<file path="src/rtl/ram_arbiter_pkg.sv">
// Shared constants, state encodings and the range-check helper for the RAM arbiter.
package ram_arbiter_pkg;

  localparam int unsigned XLEN           = 32;
  localparam int unsigned IT_RAM_DEPTH   = 1024;
  localparam int unsigned DATA_RAM_DEPTH = 1024;
  localparam int unsigned StreakW        = 4;

  localparam logic        READ_ENABLE  = 1'b1;
  localparam logic        WRITE_ENABLE = 1'b1;
  localparam logic [31:0] ZERO_32BIT   = 32'h0000_0000;

  localparam logic [1:0] ARB_IDLE = 2'd0;
  localparam logic [1:0] ARB_CMD  = 2'd1;
  localparam logic [1:0] ARB_RESP = 2'd2;

  typedef enum logic [1:0] {
    StIdle = ARB_IDLE,
    StCmd  = ARB_CMD,
    StResp = ARB_RESP
  } arb_state_e;

  // Comparing against the last legal word start avoids forming addr+3, which could wrap.
  function automatic logic out_of_range(input logic [XLEN-1:0] addr,
                                        input logic [XLEN-1:0] last_word);
    return addr > last_word;
  endfunction

endpackage

</file>
<file path="src/rtl/arb_pick.sv">
// Combinational grant selection: MEM priority with a bounded streak so IF cannot starve.
module arb_pick
  import ram_arbiter_pkg::*;
#(
  parameter int unsigned MAX_MEM_STREAK = 4
) (
  input  logic               if_req,
  input  logic               mem_req,
  input  logic [StreakW-1:0] streak,
  output logic               gnt_if,
  output logic               gnt_mem,
  output logic [StreakW-1:0] streak_next
);

  localparam logic [StreakW-1:0] MaxStreak = StreakW'(MAX_MEM_STREAK);

  if (MAX_MEM_STREAK < 1 || MAX_MEM_STREAK > 15) begin : g_bad_streak
    $error("MAX_MEM_STREAK must be in 1..15");
  end

  logic if_starved;
  assign if_starved = if_req && (streak >= MaxStreak);

  always_comb begin
    gnt_if      = 1'b0;
    gnt_mem     = 1'b0;
    streak_next = streak;
    if (mem_req && !if_starved) begin
      gnt_mem = 1'b1;
      if (if_req && (streak < MaxStreak)) begin
        streak_next = streak + StreakW'(1);
      end
    end else if (if_req) begin
      gnt_if      = 1'b1;
      streak_next = '0;
    end
  end

endmodule

</file>
<file path="src/rtl/ram_arbiter.sv">
// Shares the single RAM port between instruction fetch and load/store with a 3-cycle
// IDLE/CMD/RESP sequence, bounded IF starvation and out-of-range rejection.
module ram_arbiter
  import ram_arbiter_pkg::*;
#(
  parameter int unsigned MAX_MEM_STREAK = 4,
  parameter int unsigned RAM_BYTES      = IT_RAM_DEPTH + DATA_RAM_DEPTH
) (
  input  logic            clk,
  input  logic            rst,

  input  logic            if_req,
  input  logic [XLEN-1:0] if_addr,
  output logic            if_done,
  output logic            if_err,
  output logic [XLEN-1:0] if_rdata,

  input  logic            mem_req,
  input  logic            mem_we,
  input  logic [XLEN-1:0] mem_addr,
  input  logic [XLEN-1:0] mem_wdata,
  output logic            mem_done,
  output logic            mem_err,
  output logic [XLEN-1:0] mem_rdata,

  output logic            ram_en,
  output logic            ram_read_flag,
  output logic            ram_write_flag,
  output logic [XLEN-1:0] ram_addr,
  output logic [XLEN-1:0] ram_wdata,
  input  logic [XLEN-1:0] ram_rdata
);

  localparam logic [XLEN-1:0] LastWord = XLEN'(RAM_BYTES - 4);

  arb_state_e         state_q, state_d;
  logic [StreakW-1:0] streak_q, streak_d, streak_next;
  logic               sel_mem_q, sel_mem_d;
  logic               we_q, we_d;
  logic               err_q, err_d;
  logic [XLEN-1:0]    addr_q, addr_d;
  logic [XLEN-1:0]    wdata_q, wdata_d;

  logic               gnt_if, gnt_mem, grant;
  logic [XLEN-1:0]    pick_addr;
  logic [XLEN-1:0]    resp_rdata;

  arb_pick #(
    .MAX_MEM_STREAK (MAX_MEM_STREAK)
  ) u_arb_pick (
    .if_req      (if_req),
    .mem_req     (mem_req),
    .streak      (streak_q),
    .gnt_if      (gnt_if),
    .gnt_mem     (gnt_mem),
    .streak_next (streak_next)
  );

  // Requests are only looked at in IDLE; changes during CMD/RESP are ignored.
  assign grant     = (state_q == StIdle) && (gnt_if || gnt_mem);
  assign pick_addr = gnt_mem ? mem_addr : if_addr;

  // State register
  always_ff @(posedge clk or posedge rst) begin
    if (rst) begin
      state_q <= StIdle;
    end else begin
      state_q <= state_d;
    end
  end

  // Next-state logic
  always_comb begin
    state_d = state_q;
    unique case (state_q)
      StIdle:  if (grant) state_d = StCmd;
      StCmd:   state_d = StResp;
      StResp:  state_d = StIdle;
      default: state_d = StIdle;
    endcase
  end

  // Access latch and streak bookkeeping
  always_comb begin
    sel_mem_d = sel_mem_q;
    we_d      = we_q;
    err_d     = err_q;
    addr_d    = addr_q;
    wdata_d   = wdata_q;
    streak_d  = streak_q;
    if (grant) begin
      sel_mem_d = gnt_mem;
      we_d      = gnt_mem && mem_we;
      err_d     = out_of_range(pick_addr, LastWord);
      addr_d    = pick_addr;
      wdata_d   = gnt_mem ? mem_wdata : ZERO_32BIT;
      streak_d  = streak_next;
    end
  end

  always_ff @(posedge clk or posedge rst) begin
    if (rst) begin
      sel_mem_q <= 1'b0;
      we_q      <= 1'b0;
      err_q     <= 1'b0;
      addr_q    <= '0;
      wdata_q   <= '0;
      streak_q  <= '0;
    end else begin
      sel_mem_q <= sel_mem_d;
      we_q      <= we_d;
      err_q     <= err_d;
      addr_q    <= addr_d;
      wdata_q   <= wdata_d;
      streak_q  <= streak_d;
    end
  end

  // Output logic: RAM driven only in CMD, responses only in RESP
  always_comb begin
    ram_en         = 1'b0;
    ram_read_flag  = 1'b0;
    ram_write_flag = 1'b0;
    ram_addr       = ZERO_32BIT;
    ram_wdata      = ZERO_32BIT;
    if_done        = 1'b0;
    if_err         = 1'b0;
    if_rdata       = ZERO_32BIT;
    mem_done       = 1'b0;
    mem_err        = 1'b0;
    mem_rdata      = ZERO_32BIT;
    resp_rdata     = (!we_q && !err_q) ? ram_rdata : ZERO_32BIT;
    unique case (state_q)
      StCmd: begin
        if (!err_q) begin
          ram_en         = 1'b1;
          ram_write_flag = we_q ? WRITE_ENABLE : 1'b0;
          ram_read_flag  = we_q ? 1'b0 : READ_ENABLE;
          ram_addr       = addr_q;
          ram_wdata      = wdata_q;
        end
      end
      StResp: begin
        if (sel_mem_q) begin
          mem_done  = 1'b1;
          mem_err   = err_q;
          mem_rdata = resp_rdata;
        end else begin
          if_done  = 1'b1;
          if_err   = err_q;
          if_rdata = resp_rdata;
        end
      end
      default: ;
    endcase
  end

`ifndef SYNTHESIS
  a_ram_only_in_cmd: assert property (@(posedge clk) disable iff (rst)
    ram_en |-> (state_q == StCmd));
  a_single_done: assert property (@(posedge clk) disable iff (rst)
    !(if_done && mem_done));
  a_flags_exclusive: assert property (@(posedge clk) disable iff (rst)
    !(ram_read_flag && ram_write_flag));
`endif

endmodule

</file>
<file path="config.mk">
export PLATFORM = asap7
export DESIGN_NAME = ram_arbiter
export DESIGN_NICKNAME = d
export VERILOG_FILES = /design/src/rtl/ram_arbiter_pkg.sv /design/src/rtl/arb_pick.sv /design/src/rtl/ram_arbiter.sv
export SDC_FILE = /design/constraint.sdc
export NUM_CORES = 1
export LEC_CHECK = 0
export BUFFER_PORTS_ARGS = -buffer_cell BUFx2_ASAP7_75t_R
export CAP_MARGIN = 5
export CORE_MARGIN = 1
export CORE_UTILIZATION = 30
export CORNER = TC
export DETAILED_ROUTE_END_ITERATION = 6
export SYNTH_ARGS = -nofsm -noshare
export SYNTH_HDL_FRONTEND = slang
export SYNTH_HIERARCHICAL = 1
export SYNTH_MINIMUM_KEEP_SIZE = 0
export SYNTH_SLANG_ARGS = --single-unit
</file>
<file path="constraint.sdc">
# times in ps, capacitances in fF
create_clock -name clk -period 775 [get_ports clk]
set_input_delay 77.5 -clock clk [delete_from_list [all_inputs] [get_ports clk]]
set_output_delay 77.5 -clock clk [all_outputs]
set_load 1 [all_outputs]
</file>
==> Yosys cells after proc, flatten, opt, wreduce, memory -nomap -nowiden <==
Cells that the tools add are included.
{ "word_totals": {"register_bits": 73, "in_bits": 133, "output_inout_bits": 135} }
{ "classes": {"n_addsub": 1, "magnitude_cmp": 3, "n_eq_ne": 4, "n_mux": 35, "reduce_logical": 13} }
{ "ops": {"columns": ["operator", "count"], "rows": [
  ["32-bit two-way mux", 11],
  ["32-bit by 11-bit greater-than comparator with 1-bit output (second input constant)", 1],
  ["1-bit two-way mux", 19],
  ["4-bit two-way mux", 3],
  ["1-bit logical AND", 6],
  ["4-bit by 1-bit adder with 4-bit output (second input constant)", 1],
  ["4-bit by 3-bit >= comparator with 1-bit output (second input constant)", 1],
  ["4-bit by 3-bit < comparator with 1-bit output (second input constant)", 1],
  ["2-bit != test (second input constant)", 2],
  ["2-bit case mux with 2 select lines", 1],
  ["1-bit logical NOT", 3],
  ["3-bit AND reduction", 1],
  ["2-bit by 1-bit equality test with 1-bit output (second input constant)", 1],
  ["2-bit equality test (second input constant)", 1],
  ["2-bit logical NOT", 1],
  ["2-bit two-way mux", 1],
  ["2-bit nonzero test", 1],
  ["1-bit logical OR", 1]
]} }

==> Longest topological paths before layout <==
Gate-level depths: netlist of the first run.
{ "logic_depth": {"word_depth": 9, "mapped_depth": 9, "depth_no_buf": 8} }

==> By module <==
The synthesis of the first run kept the hierarchy.
{ "modules_own_cells": {"columns": ["module", "n_inst", "cells_each", "area_per_inst_um2", "seq_area_each_um2"], "rows": [
  ["ram_arbiter", 1, 503, 64.823, 27.673],
  ["arb_pick", 1, 15, 1.443, 0.000]
]} }

==> Worst setup path after synthesis of the first run <==
OpenSTA, ideal clock, no wires.
{ "synth_path": {"kind": "register to register", "start": "register streak_q[2]", "end": "register err_q", "setup_time_ps": 19.0, "t_arrival_ps": 286.9, "t_required_ps": 756.0, "setup_slack_ps": 469.1, "path_stages_with_launch": 10, "path_buffers": 1, "cell_sequence": "DFFASRHQNx1 -> INVx1 -> NOR2x2 -> OA21x2 -> BUFx2 -> OAI21x1 -> INVx3 -> OA211x2 -> NAND3x1 -> OA31x2"} }
{ "synth_via": {"elab_chain_len": 7, "elab_cells_between_ends": 10, "cone_classes": "order compare (2); mux (3); reduce/logical (5)"} }
{ "synth_rtl": {"columns": ["item", "line_no", "rtl"], "rows": [
  ["start, declared", "ram_arbiter.sv:37", "logic [StreakW-1:0] streak_q, streak_d, streak_next;"],
  ["start signal, assigned", "ram_arbiter.sv:115", "streak_q <= streak_d;"],
  ["4-bit by 3-bit >= comparator with 1-bit output *", "arb_pick.sv:22", "assign if_starved = if_req && (streak >= MaxStreak);"],
  ["1-bit logical AND *", "arb_pick.sv:22", null],
  ["1-bit logical NOT *", "arb_pick.sv:28", "if (mem_req && !if_starved) begin"],
  ["1-bit logical AND *", "arb_pick.sv:28", null],
  ["1-bit two-way mux *", "arb_pick.sv:28", null],
  ["net gnt_mem", "ram_arbiter.sv:44", "logic gnt_if, gnt_mem, grant;"],
  ["32-bit two-way mux / 1-bit logical OR (equally long branches)", "ram_arbiter.sv:61, ram_arbiter.sv:60", null],
  ["32-bit by 11-bit greater-than comparator with 1-bit output / 1-bit logical AND (equally long branches)", "ram_arbiter_pkg.sv:26, ram_arbiter.sv:60", null],
  ["end signal, assigned", "ram_arbiter.sv:112", "err_q <= err_d;"],
  ["end, declared", "ram_arbiter.sv:40", "logic err_q, err_d;"]
]} }
The timed path passes the listed nets; every way through them passes the cells marked *.
A chain may end at the register's enable or synchronous reset.

==> Worst setup path in the final report of the first run <==
{ "layout_path": {"start": "register state_q[1]", "end": "output ram_wdata[26]"} }
{ "layout_via": {"elab_chain_len": 2} }
{ "layout_rtl": {"columns": ["item", "line_no", "rtl"], "rows": [
  ["start, declared", "ram_arbiter.sv:36", "arb_state_e state_q, state_d;"],
  ["start signal, assigned", "ram_arbiter.sv:66", "state_q <= StIdle;"],
  ["start signal, assigned", "ram_arbiter.sv:68", "state_q <= state_d;"],
  ["2-bit by 1-bit equality test with 1-bit output", "ram_arbiter.sv:133", "unique case (state_q)"],
  ["32-bit two-way mux", "ram_arbiter.sv:133", null],
  ["end, declared", "ram_arbiter.sv:30", "output logic [XLEN-1:0] ram_wdata,"]
]} }
No other way between the ends.

==> impl_metrics.toml, run 1 <==
[logic_synthesis]
synth_top_cell_area_share_pct = 41.8
synth.avg_cell_area_um2 = 0.128
yosysTopAreaCell = "DFFASRHQNx1"
synth_top_cells_by_count = "77 x INVx1, 73 x DFFASRHQNx1, 68 x AND3x1, 43 x AND2x2, 42 x BUFx2"
yosysSeqAreaShare_pct = 41.8
synth_cells = 518
async_flop_share_pct = 100
synth_seq_cells = 73
synth_flop_cell = "DFFASRHQNx1"
yosys_warnings = 33
synth.distinct_cells = 28
synth_most_common_cell = "INVx1"
syn_area_um2 = 66.3
yosys-top-cells-area = "DFFASRHQNx1 42%, AND3x1 9.0%, AO32x1 6.5%"

[run_status]
outcome = "finished, final reports clean"

[global_routing]
use_m4_pct = 5.00
grt_util_m3_pct = 13.2
grt_max_degree = 74
grt_pass1_wl_um = 2920
grt_pass1_vias = 5550
grt-busiest-layer = "M2"
grt_usage_pct = 8.02
use_m2_pct = 18.6
grt_overflow = 0

[sta]
setup_viol = 0
setup_tns_ps = 0
fin_crit_sh_pct = 68.8
clock.fmax_mhz = 1880
fin_skew_ps = 4.21
finalMaxSlewViolations = 0
relSlewSlack_pct = 24.6
rsz0062_at_grt = "no"
min_period_ps = 533
tightest_slew_ps = 241
finalHoldViolCount = 0

[worst_setup_path]
cp_data_arrival_time_ps = 456
critPathKind = "flop to output port"
critPathRequiredTime_ps = 698
r2r-start = "streak_q[3]"
start_kind = "flop"
end_kind = "output port"
critPathMaxFanout = 36
worstSetupStartpoint = "state_q[1]"

[hold_path]
hp-class = "input port to flop"
min_from = "mem_wdata[18]"

[clock_network]
cts_sinks = 73
htree_levels = 3
root_buffer = "BUFx4"
clock_path_buffers = 2
cts_tree = "done"
clkLatencyLatePin_ps = 63
cts.clk_slew.worst_paths_ps = 24
cts_setup_buffers = 0
ctsHoldBuffers = 0
cts_resized = 0
cts_made_buffers = 9

[detailed_routing]
m2_length_um = 746
drt-total-wl_um = 1940
vias = 5972
routed_via_density = 6.35
drc = 0
m3_length_um = 797
wl_m4_um = 276
wl_per_cell_um = 2.06
first_pass_iters = 4
drtIter0Drc = 116
antenna_left = 0

[cells_and_area]
fin_util_pct = 42.2
antennaDiodeCount = 0
area_delta_synth_final_pct = 37.4
finalNetCount = 961
drive_gt1_share_pct = 46.6

[floorplanning]
dieArea_um2 = 284
num_rows = 54
die_x_um = 16.9
initial_utilization_pct = 30.7
boundaryPins = 268
die_h_um = 16.9
core_area_um2 = 216

[placed_design]
portBuffers = 267
dpl.hpwl_um = 1490
place.gp.congestion = 0.593

[pwr]
power_uw = 489
ir_worst_vdd_uv = 1530
power_density_mw_per_mm2 = 5370
leakagePower_uw = 0.0730

[run]
cap_violations = 0
-- cell usage in the layout, fill, tap and decap left out, types with 30 or more instances in the layout --
| cell type | Yosys | routed |
|---|---|---|
| DFFASRHQNx1 | 73 | 73 |
| BUFx2 | 42 | 268 |
| NAND2x1 | 32 | 32 |
| TIEHIx1 | 1 | 73 |
| INVx1 | 77 | 76 |
| OA211x2 | 31 | 31 |
| AND3x1 | 68 | 68 |
| AOI21x1 | 30 | 30 |
| NOR2x1 | 32 | 32 |
| AND2x2 | 43 | 43 |
| AO32x1 | 37 | 37 |
-- layer usage --
metal  part of all wire [%]  up-vias
M1                        -     2311
M2                       38     3046
M3                       41      464
M4                       14      151
M5                      6.1        0
M6                        0        0
M7                        0        -
-- stage by stage --
step                area [µm²]  hold slack, ps  setup slack, ps  cells
CTS                       91.0            31.6              236    941
floorplan                 69.4            58.2              469    590
global route              91.0            29.0              216    941
detailed placement        89.2            60.3              310    925
finish                    91.0            34.8              242    941
global placement          89.2            60.1              314    925
-- worst paths after layout --
kind / endpoint / slack [ps] / cells past startpoint
min reg2reg: addr_q[15] / 59 / 1
min: wdata_q[18] / 35 / 2
max: ram_wdata[26] / 242 / 6
max in group asynchronous: state_q[1] / 642 / 3
max reg2reg: wdata_q[21] / 338 / 6
min in group asynchronous: wdata_q[3] / 69 / 3
-- logic make-up (layout without fill, tap and decap cells) --
| kind of cell | after synthesis | in the layout | share of synthesized area [%] |
|---|---|---|---|
| simple gates | 198 | 198 | 26.7 |
| flops | 73 | 73 | 41.8 |
| compound gates | 122 | 122 | 21.2 |
| buf+inv | 124 | 367 | 10.3 |
| other cells | 1 | 73 | 0.0660 |
-- registers in the layout (all words and copies together) (netlist names) --
| register | flops |
|---|---|
| state_q | 2 |
| we_q | 1 |
| wdata_q | 32 |
| sel_mem_q | 1 |
| streak_q | 4 |
| addr_q | 32 |
| err_q | 1 |
-- critical path: stages, from the launching register on --
cell and delay [ps]:
DFFASRHQNx1 69, INVx1 19, OR3x1 31, BUFx3 55
INVx1 129, AND2x2 47, BUFx2 20
-- area by class of cell --
| class | instances | area (µm²) |
|---|---|---|
| fillers | 1164 | 125 |
| flip-flops and latches | 73 | 27.7 |
| well taps | 108 | 3.15 |
| multi-input cells | 320 | 31.7 |
| clock buffers | 13 | 1.55 |
| clock inverters | 3 | 0.262 |
| inverters | 80 | 3.59 |
| tie cells | 73 | 3.19 |
| repair buffers | 271 | 19.9 |
-- power by group --
part	internal [µW]	switching [µW]	total [µW]
registers	178	31.4	210
logic	84.9	117	202
clock network	38.0	39.5	77.5
(Power assumes the default switching activity.)
==> inputs of run 2 (changes only) <==
==> constraint.sdc (replaced) <==
# times in ps, capacitances in fF
create_clock -name clk -period 550 [get_ports clk]
set_input_delay 55 -clock clk [delete_from_list [all_inputs] [get_ports clk]]
set_output_delay 55 -clock clk [all_outputs]
set_load 1 [all_outputs]
==> run 2 against run 1 <==
Compared with the run above: via count rose by 2.1%; sequential power is 40% higher; combinational power increased by 41%; critical path type is now flop to flop; largest cell class unchanged; largest power group unchanged; highest routed layer unchanged.
==> impl_metrics.toml, run 2 (synthesis gave the netlist of run 1 again) <==
[run_status]
outcome = "finished, final reports clean"

[sta]
tightest_slew_ps = 247
fin_skew_ps = 3.55
min_period_ps = 432
setup_tns_ps = 0
clock.fmax_mhz = 2310
finalMaxSlewViolations = 0
setup_viol = 0
fin_crit_sh_pct = 78.6
rsz0062_at_grt = "no"
relSlewSlack_pct = 22.7
finalHoldViolCount = 0

[clock_network]
cts_made_buffers = 9
clock_path_buffers = 2
cts_tree = "done"
cts.clk_slew.worst_paths_ps = 24
clkLatencyLatePin_ps = 63
root_buffer = "BUFx4"
cts_setup_buffers = 0
htree_levels = 3
ctsHoldBuffers = 0
cts_resized = 0
cts_sinks = 73

[cells_and_area]
area_delta_synth_final_pct = 37.4
fin_util_pct = 42.2
top_regs = "addr_q (32), wdata_q (32), streak_q (4)"
final_cell_mix = "268 x BUFx2, 76 x INVx1, 73 x DFFASRHQNx1, 73 x TIEHIx1, 68 x AND3x1"
drive_gt1_share_pct = 46.6
finalNetCount = 961
stdcell_area_um2 = 91.0
antennaDiodeCount = 0
layout_commonest_cell = "BUFx2"

[global_routing]
grt_overflow = 0
grt_pass1_vias = 5504
grt_max_degree = 106
grt_pass1_wl_um = 2950
grt_usage_pct = 8.16

[detailed_routing]
antenna_left = 0
wl_per_cell_um = 2.08
first_pass_iters = 4
drc = 0
drt-total-wl_um = 1960
routed_via_density = 6.48
drtIter0Drc = 118
vias = 6097

[worst_setup_path]
critPathMaxFanout = 105
cp.depth = 8
path_delay_family = "buffers and inverters"
r2r_slack_ps = 118
path_buf_inv = 3
critPathRequiredTime_ps = 596
critPathCapture = "err_q"
reg2reg_to = "err_q"
end_kind = "flop"
r2r-start = "streak_q[2]"
critPathMaxStageDelay_ps = 73
crit_path_cell_trace = "INVx1 > NOR2x2 > OA21x2 > BUFx6f > INVx2 > AO32x1 > AND4x1 > OA31x2"
cp_slowest_cell = "INVx2"
r2r_cells = 8
critPathKind = "flop to flop"
start_kind = "flop"
cp_data_arrival_time_ps = 478
worstSetupStartpoint = "streak_q[2]"

[floorplanning]
die_h_um = 16.9
initial_utilization_pct = 30.7
die_x_um = 16.9
boundaryPins = 268
dieArea_um2 = 284
num_rows = 54
core_area_um2 = 216

[placed_design]
dpl.hpwl_um = 1470
portBuffers = 267
place.gp.congestion = 0.608
dpl_cell_area_um2 = 89.2

[pwr]
leakagePower_uw = 0.0730
power_density_mw_per_mm2 = 7600
ir_worst_vdd_uv = 3610

[run]
cap_violations = 0

[hold_path]
hp-class = "input port to flop"
whs_path_depth = 2
## run 2: metal layers
| metal | vias up | routed length (µm) | GRT usage, % |
|---|---|---|---|
| M1 | 2311 | - | - |
| M2 | 3148 | 744 | 19.0 |
| M3 | 477 | 811 | 13.4 |
| M4 | 161 | 287 | 4.86 |
| M5 | 0 | 118 | 3.30 |
| M6 | 0 | 0 | 0 |
| M7 | - | 0 | 0 |
## run 2: how the worst min path moves through the flow
| stage | from | to | slack (ps) |
|---|---|---|---|
| 4_1_cts | mem_wdata[8] | wdata_q[8] | 10 |
| 2_1_floorplan | addr_q[0] | addr_q[0] | 58 |
| 3_5_place_dp | addr_q[11] | addr_q[11] | 60 |
| 5_1_grt | mem_wdata[8] | wdata_q[8] | 6 |
| 3_3_place_gp | addr_q[19] | addr_q[19] | 60 |
| 6_report | mem_wdata[6] | wdata_q[6] | 12 |
## run 2: worst reg2reg max path: stages, from the launching register on
cell and delay [ps]:
DFFASRHQNx1 58, INVx1 22, NOR2x2 21, OA21x2 31
BUFx6f 35, INVx2 141, AO32x1 43, AND4x1 36
OA31x2 29
## run 2: final cells by class
type	count	area [µm²]
fill	1160	125
multi-input combinational	320	31.7
sequential	73	27.7
timing repair buffer	271	19.9
inverter	80	3.59
tie	73	3.19
tap	108	3.15
clock buffer	13	1.55
clock inverter	3	0.262
## run 2: metrics by stage
stage          std cells  hold slack (ps)  setup slack (ps)  power [µW]
2_1_floorplan        590             58.2               244         546
3_3_place_gp         925             60.1               177         583
3_5_place_dp         925             60.1               178         586
4_1_cts              941             9.84               129         695
5_1_grt              941             5.85               112         721
6_report             941             12.3               118         692
## run 2: report_power, final
part / switching (µW) / internal [µW] / leakage [µW] / total [µW]
registers: 43.9 / 251 / 0.0127 / 295
clock network: 57.9 / 53.6 / 0.00223 / 111
logic: 165 / 120 / 0.0581 / 285
total: 267 / 425 / 0.0730 / 692
==> inputs of run 3 (changes only) <==
==> constraint.sdc (replaced) <==
# times in ps, capacitances in fF
create_clock -name clk -period 384 [get_ports clk]
set_input_delay 38.4 -clock clk [delete_from_list [all_inputs] [get_ports clk]]
set_output_delay 38.4 -clock clk [all_outputs]
set_load 1 [all_outputs]
==> run 3 against run 2 <==
Compared with the run above: worst hold slack lost 9.4 ps; non-clock buffer count grew 41; utilization grew 1.6 points; final cell count grew 4.4%; register-to-register slack lost 55 ps; global-route usage grew 0.24 points; first-iteration DRC count grew 20%; sequential cell count is the same; via count grew 2.0%; die area is the same; routed wire length grew 2.9%; final area grew 3.9%.
==> impl_metrics.toml, run 3 (synthesis gave the netlist of run 1 again) <==
[cells_and_area]
layout_commonest_cell = "BUFx2"
final_cell_mix = "302 x BUFx2, 76 x INVx1, 73 x DFFASRHQNx1, 73 x TIEHIx1, 68 x AND3x1"
finalNetCount = 1002
area_delta_synth_final_pct = 42.7
drive_gt1_share_pct = 49.1
antennaDiodeCount = 0
top_regs = "addr_q (32), wdata_q (32), streak_q (4)"
final_cell_count_no_fill = 982

[hold_path]
hp-class = "input port to async pin"

[worst_setup_path]
reg2reg_to = "err_q"
r2r-start = "streak_q[2]"
critPathMaxStageDelay_ps = 73
r2r_slack_ps = 62
crit_path_cell_trace = "INVx1 > OR3x1 > BUFx3 > NOR2x1 > BUFx2"
end_kind = "output port"
critPathMaxFanout = 31
critPathRequiredTime_ps = 346
critPathKind = "flop to output port"
cp_slowest_cell = "DFFASRHQNx1"
cp_data_arrival_time_ps = 307
r2r_cells = 8
start_kind = "flop"

[floorplanning]
boundaryPins = 268
core_area_um2 = 216
num_rows = 54
die_x_um = 16.9
dieArea_um2 = 284
initial_utilization_pct = 30.7
die_h_um = 16.9

[detailed_routing]
drc = 0
routed_via_density = 6.33
drt-total-wl_um = 2020
antenna_left = 0
drtIter0Drc = 142
wl_per_cell_um = 2.05
vias = 6218
first_pass_iters = 3

[sta]
relSlewSlack_pct = 49.1
rsz0062_at_grt = "no"
tightest_slew_ps = 163
min_period_ps = 345
setup_tns_ps = 0
finalMaxSlewViolations = 0
finalHoldViolCount = 0
fin_skew_ps = 3.67
clock.fmax_mhz = 2890
setup_viol = 0
fin_crit_sh_pct = 90.0

[global_routing]
use_m4_pct = 4.72
grt-busiest-layer = "M2"
grt_usage_pct = 8.40
grt_pass1_wl_um = 3060
grt_util_m3_pct = 14.5
grt_max_degree = 72
grt_overflow = 0
use_m2_pct = 19.3
grt_pass1_vias = 5670

[pwr]
power_density_mw_per_mm2 = 10800
leakagePower_uw = 0.0773
ir_worst_vdd_uv = 3450

[clock_network]
root_buffer = "BUFx4"
clock_path_buffers = 2
cts_sinks = 73
cts.clk_slew.worst_paths_ps = 22
cts_made_buffers = 9
clkLatencyLatePin_ps = 63
cts_setup_buffers = 0
htree_levels = 3
cts_tree = "done"

[run]
cap_violations = 0

[placed_design]
portBuffers = 267
dpl.hpwl_um = 1530
place.gp.congestion = 0.597
place_inst = 933

[run_status]
outcome = "finished, final reports clean"
-- run 3: cell types whose count changed in the layout (fill, tap and decap cells not counted), sizes merged --
cell / change
INV: -3
BUF: +44
-- run 3: through the flow --
stage	setup WS (ps)	area [µm²]	hold slack [ps]	power, µW	utilization [%]
after global routing	15.2	94.6	1.92	1060	43.8
after floorplan	78.1	69.4	49.3	782	-
after CTS	32.4	94.6	5.67	1030	43.8
after global placement	72.9	90.1	60.1	845	41.8
final	38.5	94.6	2.86	1020	43.8
after detailed placement	70.1	90.1	60.1	848	41.8
-- run 3: metal layers --
metal	part of all wire (%)	vias up	wire length [µm]
M7	0	-	0
M4	13	157	268
M6	0	0	0
M1	-	2393	-
M5	5.9	0	120
M3	42	442	857
M2	38	3226	771
-- run 3: worst max-delay path by stage --
stage                startpoint     endpoint  slack [ps]  cells after the start
floorplan           streak_q[2]        err_q          78                      9
global route              err_q  ram_addr[6]          15                      5
finish               state_q[1]  ram_addr[6]          39                      5
detailed placement  streak_q[3]        err_q          70                      8
global placement    streak_q[2]        err_q          73                      8
CTS                  state_q[1]  ram_addr[6]          32                      5
-- run 3: what timing repair did --
action | in CTS | in global routing
setup endpoints to repair | 0 | 0
hold buffers | 33 | 0
resized for setup | 0 | 0
hold endpoints to repair | 33 | 0
-- run 3: worst max-delay path, delay by kind of cell (launching register included) --
family / cells / cell delay, ps
buffers and inverters: 3 / 113
DFF: 1 / 73
and+or+nand+nor: 2 / 51
-- run 3: area by class of cell --
class	count	area (µm²)
inverter	80	3.59
clock buffer	16	2.03
sequential	73	27.7
tap	108	3.15
multi-input combinational	320	31.7
fill	1197	121
tie	73	3.19
timing repair buffer	312	23.2
-- run 3: power breakdown --
group          switching [µW]  internal [µW]  leakage [µW]  total, µW
clock network            76.5           96.9       0.00261        173
logic                     240            182        0.0621        421
registers                63.2            360        0.0127        423
total                     379            639        0.0773       1020
